$ cat src/rtl/wrr_pkg.sv
// Shared types, default sizing and a reference pick helper for the
// weighted round-robin arbiter.
package wrr_pkg;

  localparam int WRR_N_REQ = 4;
  localparam int WRR_WW    = 6;
  localparam int WRR_DEF_W = 1;
  localparam int WRR_IW    = (WRR_N_REQ > 1) ? $clog2(WRR_N_REQ) : 1;

  typedef enum logic [1:0] {
    IDLE   = 2'd0,
    GRANT  = 2'd1,
    RELOAD = 2'd2
  } wrr_state_e;

  typedef bit [WRR_WW-1:0] weight_t;

  // First set index of mask at or after start, wrapping past the top.
  function automatic logic [WRR_IW-1:0] rr_pick(input logic [WRR_N_REQ-1:0] mask,
                                                input logic [WRR_IW-1:0]    start);
    logic [WRR_IW-1:0] idx;
    logic [WRR_IW-1:0] pos;
    logic              found;
    idx   = {WRR_IW{1'b0}};
    found = 1'b0;
    for (int k = 0; k < WRR_N_REQ; k++) begin
      pos = WRR_IW'((int'(start) + k) % WRR_N_REQ);
      if (!found && mask[pos]) begin
        found = 1'b1;
        idx   = pos;
      end else begin
        found = found;
      end
    end
    return idx;
  endfunction

endpackage

$ cat src/rtl/wrr_arbiter_rr_pick_first.sv
// Rotating priority picker: rotate the mask so 'start' sits at bit 0,
// take the lowest set bit, then rotate the result back.
module rr_pick_first #(
  parameter  int N  = 4,
  localparam int IW = (N > 1) ? $clog2(N) : 1
) (
  input  logic [N-1:0]  i_mask,
  input  logic [IW-1:0] i_start,
  output logic [N-1:0]  o_onehot,
  output logic [IW-1:0] o_idx,
  output logic          o_found
);

  localparam logic [IW:0] NV = (IW+1)'(N);

  logic [2*N-1:0] w_dbl;
  logic [N-1:0]   w_rot;
  logic [IW-1:0]  w_off;
  logic [IW:0]    w_sum;

  // Rotate, priority-encode the lowest set bit, and map back to an absolute index.
  always_comb begin
    w_dbl    = {i_mask, i_mask} >> i_start;
    w_rot    = w_dbl[N-1:0];
    w_off    = {IW{1'b0}};
    o_found  = |w_rot;
    for (int j = N - 1; j >= 0; j--) begin
      if (w_rot[j]) begin
        w_off = IW'(j);
      end else begin
        w_off = w_off;
      end
    end
    w_sum = {1'b0, i_start} + {1'b0, w_off};
    if (w_sum >= NV) begin
      o_idx = IW'(w_sum - NV);
    end else begin
      o_idx = w_sum[IW-1:0];
    end
    o_onehot        = {N{1'b0}};
    o_onehot[o_idx] = o_found;
  end

endmodule

$ cat src/rtl/wrr_arbiter.sv
// Weighted round-robin arbiter: each requester may complete up to its
// weight in transactions per round; credits are refilled when every
// eligible requester has run dry.
module wrr_arbiter
  import wrr_pkg::*;
#(
  parameter  int N_REQ = WRR_N_REQ,
  parameter  int WW    = WRR_WW,
  parameter  int DEF_W = WRR_DEF_W,
  localparam int IW    = (N_REQ > 1) ? $clog2(N_REQ) : 1
) (
  input  logic                      i_clk,
  input  logic                      i_rst_n,
  input  logic [N_REQ-1:0]          i_req,
  input  logic                      i_done,
  input  logic                      i_cfg_we,
  input  logic [N_REQ-1:0][WW-1:0]  i_cfg_weights,
  output logic [N_REQ-1:0]          o_gnt,
  output logic [IW-1:0]             o_gnt_id,
  output logic                      o_gnt_valid
);

  localparam logic [IW-1:0] LAST_ID = IW'(N_REQ - 1);
  localparam logic [WW-1:0] DEF_WV  = WW'(DEF_W);

  wrr_state_e               r_state;
  wrr_state_e               w_state_nxt;
  logic [N_REQ-1:0][WW-1:0] r_weight;
  logic [N_REQ-1:0][WW-1:0] r_credit;
  logic [IW-1:0]            r_last;
  logic [IW-1:0]            w_start;
  logic [N_REQ-1:0]         w_eligible;
  logic [N_REQ-1:0]         w_cand;
  logic [N_REQ-1:0]         w_pick_oh;
  logic [IW-1:0]            w_pick_id;
  logic                     w_pick_found;
  logic [N_REQ-1:0]         r_gnt;
  logic [N_REQ-1:0]         w_gnt_nxt;
  logic [IW-1:0]            r_gnt_id;
  logic [IW-1:0]            w_gnt_id_nxt;
  logic                     r_gnt_valid;

  // A zero weight masks a requester; a spent credit defers it to the next round.
  always_comb begin
    w_eligible = {N_REQ{1'b0}};
    w_cand     = {N_REQ{1'b0}};
    for (int i = 0; i < N_REQ; i++) begin
      w_eligible[i] = i_req[i] & (r_weight[i] != {WW{1'b0}});
      w_cand[i]     = w_eligible[i] & (r_credit[i] != {WW{1'b0}});
    end
  end

  assign w_start = (r_last == LAST_ID) ? {IW{1'b0}} : (r_last + IW'(1));

  rr_pick_first #(.N(N_REQ)) u_pick (
    .i_mask   (w_cand),
    .i_start  (w_start),
    .o_onehot (w_pick_oh),
    .o_idx    (w_pick_id),
    .o_found  (w_pick_found)
  );

  // State register.
  always_ff @(posedge i_clk or negedge i_rst_n) begin
    if (!i_rst_n) r_state <= IDLE;
    else          r_state <= w_state_nxt;
  end

  // Next-state logic: grant if anyone has credit, refill if only credit is missing.
  always_comb begin
    w_state_nxt = r_state;
    case (r_state)
      IDLE: begin
        if (w_pick_found)    w_state_nxt = GRANT;
        else if (|w_eligible) w_state_nxt = RELOAD;
        else                 w_state_nxt = IDLE;
      end
      GRANT: begin
        if (i_done) w_state_nxt = IDLE;
        else        w_state_nxt = GRANT;
      end
      RELOAD:  w_state_nxt = IDLE;
      default: w_state_nxt = IDLE;
    endcase
  end

  // Next grant value; the grant is held through GRANT until done, whatever req does.
  always_comb begin
    w_gnt_nxt    = r_gnt;
    w_gnt_id_nxt = r_gnt_id;
    case (r_state)
      IDLE: begin
        if (w_pick_found) begin
          w_gnt_nxt    = w_pick_oh;
          w_gnt_id_nxt = w_pick_id;
        end else begin
          w_gnt_nxt = {N_REQ{1'b0}};
        end
      end
      GRANT: begin
        if (i_done) w_gnt_nxt = {N_REQ{1'b0}};
        else        w_gnt_nxt = r_gnt;
      end
      RELOAD:  w_gnt_nxt = {N_REQ{1'b0}};
      default: w_gnt_nxt = {N_REQ{1'b0}};
    endcase
  end

  // Registered grant outputs.
  always_ff @(posedge i_clk or negedge i_rst_n) begin
    if (!i_rst_n) begin
      r_gnt       <= {N_REQ{1'b0}};
      r_gnt_id    <= {IW{1'b0}};
      r_gnt_valid <= 1'b0;
    end else begin
      r_gnt       <= w_gnt_nxt;
      r_gnt_id    <= w_gnt_id_nxt;
      r_gnt_valid <= |w_gnt_nxt;
    end
  end

  // Weights, credits and round-robin pointer; reset pointer makes requester 0 first.
  always_ff @(posedge i_clk or negedge i_rst_n) begin
    if (!i_rst_n) begin
      r_weight <= {N_REQ{DEF_WV}};
      r_credit <= {N_REQ{DEF_WV}};
      r_last   <= LAST_ID;
    end else begin
      if (i_cfg_we) r_weight <= i_cfg_weights;
      if (r_state == RELOAD) begin
        r_credit <= i_cfg_we ? i_cfg_weights : r_weight;
      end else if ((r_state == GRANT) && i_done) begin
        if (r_credit[r_gnt_id] != {WW{1'b0}}) begin
          r_credit[r_gnt_id] <= r_credit[r_gnt_id] - WW'(1);
        end
        r_last <= r_gnt_id;
      end
    end
  end

  assign o_gnt       = r_gnt;
  assign o_gnt_id    = r_gnt_id;
  assign o_gnt_valid = r_gnt_valid;

endmodule

$ cat config.mk
export PLATFORM = asap7
export DESIGN_NAME = wrr_arbiter
export DESIGN_NICKNAME = d
export VERILOG_FILES = /design/src/rtl/wrr_pkg.sv /design/src/rtl/wrr_arbiter_rr_pick_first.sv /design/src/rtl/wrr_arbiter.sv
export SDC_FILE = /design/constraint.sdc
export NUM_CORES = 1
export LEC_CHECK = 0
export ABC_AREA = 1
export BUFFER_PORTS_ARGS = -buffer_cell BUFx2_ASAP7_75t_R
export CAP_MARGIN = 20
export CELL_PAD_IN_SITES_DETAIL_PLACEMENT = 0
export CELL_PAD_IN_SITES_GLOBAL_PLACEMENT = 2
export CORE_MARGIN = 1.5
export CORE_UTILIZATION = 35
export CORNER = WC
export CTS_BUF_LIST = BUFx4_ASAP7_75t_R
export DETAILED_ROUTE_END_ITERATION = 7
export PLACE_DENSITY_LB_ADDON = 0.15
export SKIP_CTS_REPAIR_TIMING = 1
export SLEW_MARGIN = 10
export SYNTH_ARGS = -nofsm -noshare
export SYNTH_HDL_FRONTEND = slang
export SYNTH_SLANG_ARGS = --single-unit
$ cat constraint.sdc
# times in ps, capacitances in fF
create_clock -name i_clk -period 1760 [get_ports i_clk]
set_input_delay 176 -clock i_clk [delete_from_list [all_inputs] [get_ports i_clk]]
set_output_delay 176 -clock i_clk [all_outputs]
set_load 0.5 [all_outputs]
# Word level (Yosys, flattened, before mapping)
# Index checks and enable logic that the tools add are counted.
# totals
inputBits	32
latchBits	0
romBits	0
mem_count	0
reg_bits	59
ram_bits	0
out_inout_bits	7
wordCells	81
# classes
add_sub_neg	4
div_mod_pow	0
order_cmp	5
shift	1
mul	0
n_eq_ne	3
bitwise	10
mux	24
reduce_logical	21
# ops
op	n
$mux W24	4
$reduce_bool A6 Y1	9
$bwmux W24	1
$mux W2	8
$bmux W6 S2	1
$demux W6 S2	1
$mux W6	2
$reduce_or A4 Y1	3
$and A1 B1 Y1	8
$mux W4	2
$pmux W4 S2	1
$shr A8 B2 Y4	1
$lt A2 B3 Y1 const B	2
$reduce_and A2 Y1	3
$sub A6 B1 Y6 const B	1
$and A4 B4 Y4	1
$eq A2 B2 Y1 const B	2
$ge A2 B1 Y1 const B	2
$pmux W2 S2	1
$reduce_bool A2 Y1	2
$add A2 B2 Y3	1
$ge A3 B3 Y1 const B	1
$logic_and A1 B1 Y1	3
$add A2 B1 Y2 const B	1
6 further kinds	7

# Logic depth before layout (Yosys ltp)
# Gate-level depths: netlist (run 1).
# logic_depth
depth_word	19
ltp_mapped	14
depth_no_buf	14

# Cells and area by module
# A second synthesis (run 1) with hierarchy kept.
# hier_totals
cells_unflattened	510
area_unflattened_um2	67.155
# modules_own_cells
mod	n_inst	cells_each	area_per_inst_um2	seq_area_each_um2
wrr_arbiter	1	439	58.889	22.366
rr_pick_first	1	71	8.267	0.000

# Least setup slack after synthesis (run 1)
# No wires, ideal clock.
# synth_timing
kind	reg2reg
from	register r_gnt_id[1], in the netlist o_gnt_id[1]
to	register r_credit[14] (netlist name)
period_less_slack_ps	613.5
stages_incl_launch_ff	14
path_buffers	1
setup_ps	39.1
arrival_time_ps	574.3
t_required_ps	1720.9
slack_ps	1146.5
cell_sequence	DFFASRHQNx1 > NOR2x1 > AOI22x1 > OA211x2 > BUFx6f > NAND2x2 > NOR2x2 > NAND2x2 > NOR2x2 > AOI21x1 > AOI21x1 > INVx6 > NAND2x1 > OAI21x1
# synth_via
elab_chain_cells	8
elab_cells_between_ends	15
cone_classes	1 x add/sub; 2 x order compare; 8 x mux; 4 x reduce/logical
# synth_rtl
element	line_no	source
start: declaration	wrr_arbiter.sv:39	logic [IW-1:0] r_gnt_id;
start signal: assignment	wrr_arbiter.sv:113	r_gnt_id <= {IW{1'b0}};
start signal: assignment	wrr_arbiter.sv:117	r_gnt_id <= w_gnt_id_nxt;
parallel branches: the longest is 8 deep, another holds $sub A6 B1 Y6	--	
end signal: assignment	wrr_arbiter.sv:126	r_credit <= {N_REQ{DEF_WV}};
end signal: assignment	wrr_arbiter.sv:131	r_credit <= i_cfg_we ? i_cfg_weights : r_weight;
end signal: indexed assignment	wrr_arbiter.sv:134	r_credit[r_gnt_id] <= r_credit[r_gnt_id] - WW'(1);
end: declaration	wrr_arbiter.sv:29	logic [N_REQ-1:0][WW-1:0] r_credit;
# Several ways; the timed one is not identified. The select of a mux whose other input is x is not followed.
# A chain may end at the register's enable or synchronous reset.

# Worst setup path after layout (run 1)
# Ends and elaborated chain as after synthesis.

==> impl_metrics.env, run 1 <==
export IMPL_status="complete, no violations"
export IMPL_crit_path_start_kind="flip-flop"
export IMPL_switching_share_pct=49.09
export IMPL_core_um2=150.2
export IMPL_crit_fanout=8
export IMPL_min_path_type="flip-flop to flip-flop"
export IMPL_final_cell_mix="59 x DFFASRHQNx1, 59 x TIEHIx1, 43 x NAND2x1"
export IMPL_ys_warn_count=1
export IMPL_peakVddDrop_mv=0.5795
export IMPL_maxSlewHeadroom_pct=28.51
export IMPL_busiest_layer="M2"
export IMPL_cp_cell_sequence="NOR2x1 > AOI22x1 > OA211x2 > NAND2x2 > NOR2x2 > NAND2x2 > NOR2x2 > AOI21x1 > AOI21x1 > INVx6 > NAND2x1 > OAI21x1"
export IMPL_syn_cell_area_um2=53.89
export IMPL_combPwrFrac_pct=63.4
export IMPL_power_density_nw_per_um2=2989
export IMPL_ant_nets=0
export IMPL_gp_congestion=0.5959
export IMPL_grt_first_pass_wirelength_um=1830
export IMPL_cell_internal_pwr_w=0.00009363
export IMPL_dieWidth_um=15.41
export IMPL_p_switching_w=0.00009080
export IMPL_vias=3515
export IMPL_yosysSeqAreaShare_pct=41.50
export IMPL_drt_first_pass_iters=3
export IMPL_cts_buffers=9
export IMPL_tns_ps=0
export IMPL_die_height_um=15.41
export IMPL_ys_types=33
export IMPL_synth_cells=386
export IMPL_synth_seq_cells=59
export IMPL_io_buffers=38
export IMPL_grt_util_m3_pct=12.23
export IMPL_fin_crit_sh_pct=37.41
export IMPL_grt_max_degree=35
export IMPL_hpwl_um=921.4
export IMPL_rsz0062_at_grt="no"
export IMPL_wl_per_cell_um=2.023
export IMPL_wl_um=1155
export IMPL_cts_sink_count=59
export IMPL_use_m2_pct=13.46
export IMPL_initial_core_util_pct=35.87
export IMPL_finalClockSkew_ps=7.208
export IMPL_worst_path_buf_inv=1
export IMPL_grt_pass1_vias=3369
export IMPL_n_antenna_cell=0
export IMPL_clockBufferDepth=2
export IMPL_cts_root_buf="BUFx4"
export IMPL_drv_slew=0
export IMPL_num_rows=45
export IMPL_max_cap_viol_count=0
export IMPL_crit_family="compound AO/OA/AOI/OAI gates"
export IMPL_final_hold_violation_count=0
export IMPL_setup_viol=0
export IMPL_timing_fmax_ghz=1.519
export IMPL_endpoint_kind="flip-flop"
export IMPL_p_clk_share_pct=11.2
export IMPL_pre_cts_ws_ps=1107
export IMPL_final_min_clock_period_ps=658.4
export IMPL_dieArea_um2=237.4
export IMPL_seqPwrFrac_pct=25.4
export IMPL_p_leak_nw=549.7
export IMPL_path_class="flip-flop to flip-flop"
export IMPL_cp_slowest_cell="DFFASRHQNx1"
export IMPL_vias_per_cell=6.156
export IMPL_insertion_delay_ps=93
export IMPL_cp_data_arrival_time_ps=716
export IMPL_drc=0
export IMPL_path_depth=12
export IMPL_r2r_cells=12
export IMPL_drive_above_1_share_pct=25.36
export IMPL_ios=39
export IMPL_min_path_cells=1
export IMPL_layout_nets=509
export IMPL_gr_usage_m4_pct=1.559
export IMPL_worstPathRequired_ps=1818
export IMPL_area_growth_pct=14.85
export IMPL_max_slew_worst_pin_slew_ps=228.8
export IMPL_fin_ws_ps=1102
export IMPL_drt_initial_drc_count=77
export IMPL_gr_total_overflow=0
export IMPL_max_stage_delay_ps=139
export IMPL_avgSynthCellArea_um2=0.1396
export IMPL_h_tree_depth=3
export IMPL_globalRouteTotalUtil_pct=6.170
export IMPL_n_fill_cell=824
export IMPL_cts_clk_slew_worst_paths_ps=34
export IMPL_cts_tree="built"
[stage by stage]
stage	utilization, %	power [W]	instances	hold slack (ps)	area (um2)
after global routing	41.19	0.0001942	571	88.39	61.89
after detailed placement	40.26	0.0001655	556	87.73	60.49
after global placement	40.26	0.0001657	556	87.34	60.49
after floorplan	-	0.0001501	444	81.81	56.42
after CTS	41.19	0.0001865	571	87.49	61.89
final	41.19	0.0001850	571	87.41	61.89
[power by group through the flow]
stage / combinational (W) / sequential (W) / clock (W)
final: 0.000117 / 0.0000471 / 0.0000207
after global routing: 0.000124 / 0.0000479 / 0.0000222
after CTS: 0.000118 / 0.0000472 / 0.0000213
after detailed placement: 0.000118 / 0.0000479 / 0
after global placement: 0.000118 / 0.0000478 / 0
after floorplan: 0.000104 / 0.0000458 / 0
[cells by family after synthesis]
| family | share of synthesized area, % |
|---|---|
| AND/OR/NAND/NOR | 23.16 |
| XOR/XNOR | 2.381 |
| AO/OA/AOI/OAI | 26.00 |
| buffers and inverters | 6.872 |
| flip-flops | 41.50 |
| other | 0.08117 |
[synth_stat cells]
library cell | instances | share of area (%)
DFFASRHQNx1 | 59 | 42
NAND2x1 | 43 | 7.0
NOR2x1 | 40 | 6.5
OAI21x1 | 38 | 8.2
INVx1 | 36 | 2.9
AND2x2 | 34 | 5.5
AO21x1 | 28 | 4.5
AOI21x1 | 28 | 6.1
BUFx2 | 15 | 2.0
AOI22x1 | 10 | 2.7
AO22x1 | 7 | 1.7
XNOR2x2 | 6 | 1.8
NAND3x1 | 5 | 1.5
NOR2x2 | 4 | 1.1
OA211x2 | 4 | 0.87
AO221x2 | 3 | 0.89
INVx3 | 3 | 0.41
AND3x1 | 2 | 0.32
BUFx4f | 2 | 0.43
INVx4 | 2 | 0.32
NAND2x2 | 2 | 0.54
OAI22x1 | 2 | 0.54
OR2x2 | 2 | 0.32
XOR2x2 | 2 | 0.60
AND5x1 | 1 | 0.22
BUFx3 | 1 | 0.16
BUFx6f | 1 | 0.27
INVx2 | 1 | 0.11
INVx6 | 1 | 0.22
OA21x2 | 1 | 0.19
OA22x2 | 1 | 0.27
OR4x1 | 1 | 0.19
TIEHIx1 | 1 | 0.081
[per-layer routing]
layer	wire length, um	share of wire, %
M2	483	42
M3	579	50
M4	40	3.5
M5	52	4.5
M6	0	0
M7	0	0
[registers in the layout (all words and copies together), names as in the netlist]
name,count
r_credit,24
r_weight,24
o_gnt,4
o_gnt_id,2
r_last,2
r_state,2
o_gnt_valid,1
[worst paths after layout]
path | startpoint | endpoint | slack (ps)
worst max register to register | o_gnt_id[1] | r_credit[14] | 1102
worst min-delay path | r_credit[1] | r_credit[1] | 87
worst max-delay path | o_gnt_id[1] | r_credit[14] | 1102
max in group asynchronous | i_rst_n | r_weight[18] | 1429
worst min register to register | r_credit[1] | r_credit[1] | 87
min in group asynchronous | i_rst_n | o_gnt[2] | 99
[layout make-up]
cell class | count | area (um2) | area share [%]
clock inverters | 5 | 0.3791 | 0.6125
clock buffers | 10 | 1.021 | 1.649
flip-flops and latches | 59 | 22.37 | 36.14
tie cells | 59 | 2.581 | 4.170
multi-input cells | 264 | 27.77 | 44.88
inverters | 43 | 2.143 | 3.463
well taps | 90 | 2.624 | 4.240
repair buffers | 41 | 3.003 | 4.853
Power figures use the tool's default switching activity.
==> inputs of run 2 (changes only) <==
clock period = 670 ps   (was 1760 ps; I/O delays follow)
==> run 2 against run 1 <==
Non-clock buffer count increased by 14. Sequential share of layout area decreased by 0.72 points. Register-to-register slack got worse by 1100 ps. Setup slack got worse by 1100 ps. Hold slack got worse by 81 ps. Cell count increased by 2.6%. Critical path depth decreased by 1. Clock power increased to 2.7 times the previous value. Via count increased by 3.3%. Cell area increased by 2.0%. Combinational power increased to 2.7 times the previous value. Power increased to 2.6 times the previous value.
==> impl_metrics.env, run 2 (synthesis gave the netlist of run 1 again) <==
export IMPL_io_buffers=38
export IMPL_h_tree_depth=3
export IMPL_cp_data_arrival_time_ps=695
export IMPL_timing_fmax_ghz=1.565
export IMPL_maxSlewHeadroom_pct=36.46
export IMPL_tns_ps=0
export IMPL_max_stage_delay_ps=136
export IMPL_crit_fanout=8
export IMPL_cts_clk_slew_worst_paths_ps=32
export IMPL_drt_first_pass_iters=3
export IMPL_status="complete, no violations"
export IMPL_num_rows=45
export IMPL_drv_slew=0
export IMPL_cp_common_cell="AOI21x1"
export IMPL_globalRouteTotalUtil_pct=6.213
export IMPL_core_um2=150.2
export IMPL_ant_nets=0
export IMPL_clockBufferDepth=2
export IMPL_insertion_delay_ps=92
export IMPL_dieWidth_um=15.41
export IMPL_max_slew_worst_pin_slew_ps=203.3
export IMPL_worstPathRequired_ps=726
export IMPL_cts_buffers=9
export IMPL_drt_initial_drc_count=183
export IMPL_hold_ws_ps=6.736
export IMPL_die_height_um=15.41
export IMPL_grt_pass1_vias=3431
export IMPL_wl_per_cell_um=1.995
export IMPL_min_path_type="primary input to flip-flop"
export IMPL_vias_per_cell=6.198
export IMPL_rsz0062_at_grt="no"
export IMPL_layout_nets=523
export IMPL_cts_root_buf="BUFx4"
export IMPL_final_hold_violation_count=0
export IMPL_setup_viol=0
export IMPL_finalClockSkew_ps=6.831
export IMPL_hpwl_um=927.2
export IMPL_power_density_nw_per_um2=7758
export IMPL_gp_congestion=0.5709
export IMPL_n_antenna_cell=0
export IMPL_drive_above_1_share_pct=27.62
export IMPL_initial_core_util_pct=35.87
export IMPL_cp_cell_sequence="NOR2x1 > INVx2 > OA22x2 > OA211x2 > NAND2x2 > NOR2x2 > AOI21x1 > AOI21x1 > INVx6 > NAND2x1 > OAI21x1"
export IMPL_final_min_clock_period_ps=638.8
export IMPL_final_cell_mix="59 x DFFASRHQNx1, 59 x TIEHIx1, 51 x BUFx2"
export IMPL_p_leak_nw=571.1
export IMPL_ios=39
export IMPL_n_fill_cell=820
export IMPL_grt_first_pass_wirelength_um=1853
export IMPL_cp_slowest_cell="DFFASRHQNx1"
export IMPL_area_growth_pct=17.18
export IMPL_crit_family="compound AO/OA/AOI/OAI gates"
export IMPL_max_cap_viol_count=0
export IMPL_grt_max_degree=37
export IMPL_drc=0
export IMPL_fin_crit_sh_pct=95.35
export IMPL_wl_um=1169
export IMPL_worst_path_buf_inv=2
export IMPL_path_class="flip-flop to flip-flop"
export IMPL_crit_path_start_kind="flip-flop"
export IMPL_vias=3632
export IMPL_gr_total_overflow=0
export IMPL_endpoint_kind="flip-flop"
export IMPL_cts_tree="built"
export IMPL_cts_sink_count=59
export IMPL_dieArea_um2=237.4
export IMPL_peakVddDrop_mv=2.006
==> run 2: changes by cell type in the layout (fill, tap and decap cells not counted), sizes merged <==
| cell | previous run | this run |
|---|---|---|
| BUF | 51 | 66 |
==> run 2: per-layer routing <==
layer  up-vias  part of all wire (%)  routed length (um)  track usage (%)
M1        1413                     -                   -                -
M2        2051                    42                 495            14.09
M3         129                    48                 564            12.03
M4          39                   5.7                  67            1.835
M5           0                   3.6                  42            2.387
M6           0                     0                   0                0
M7           -                     0                   0                0
==> run 2: final cells by class <==
class / instances / area, um2 / share of cell area, %
Multi-Input combinational cell: 264 / 27.77 / 43.99
Clock inverter: 5 / 0.3499 / 0.5541
Sequential cell: 59 / 22.37 / 35.42
Timing Repair Buffer: 55 / 4.184 / 6.627
Clock buffer: 11 / 1.123 / 1.778
Tap cell: 90 / 2.624 / 4.156
Tie cell: 59 / 2.581 / 4.087
Inverter: 43 / 2.143 / 3.394
==> run 2: path summary, 6_finish.rpt <==
check | start | to | slack (ps) | depth (start not counted)
worst max-delay path | o_gnt_id[1] | r_credit[16] | 31 | 11
worst min-delay path | i_cfg_weights[23] | r_weight[23] | 7 | 2
worst max register to register | o_gnt_id[1] | r_credit[16] | 31 | 11
worst min register to register | r_credit[0] | r_credit[0] | 87 | 1
max in group asynchronous | i_rst_n | r_credit[0] | 497 | 3
min in group asynchronous | i_rst_n | r_state[1] | 21 | 2
==> run 2: through the flow <==
stage	cells	setup WS, ps	util (%)	instance area [um2]	power, W
after floorplan	444	56.54	-	56.42	0.0003935
after global placement	559	44.48	40.51	60.87	0.0004357
after detailed placement	559	35.33	40.51	60.87	0.0004360
after CTS	575	28.83	41.49	62.34	0.0004923
after global routing	586	0.2869	42.03	63.15	0.0005148
final	586	31.18	42.03	63.15	0.0004899
==> run 2: report_power, final <==
part	switching, W	internal [W]	leakage, nW
Combinational	0.000188	0.000124	416
Clock	0.0000302	0.0000251	23.1
Sequential	0.0000211	0.000101	132
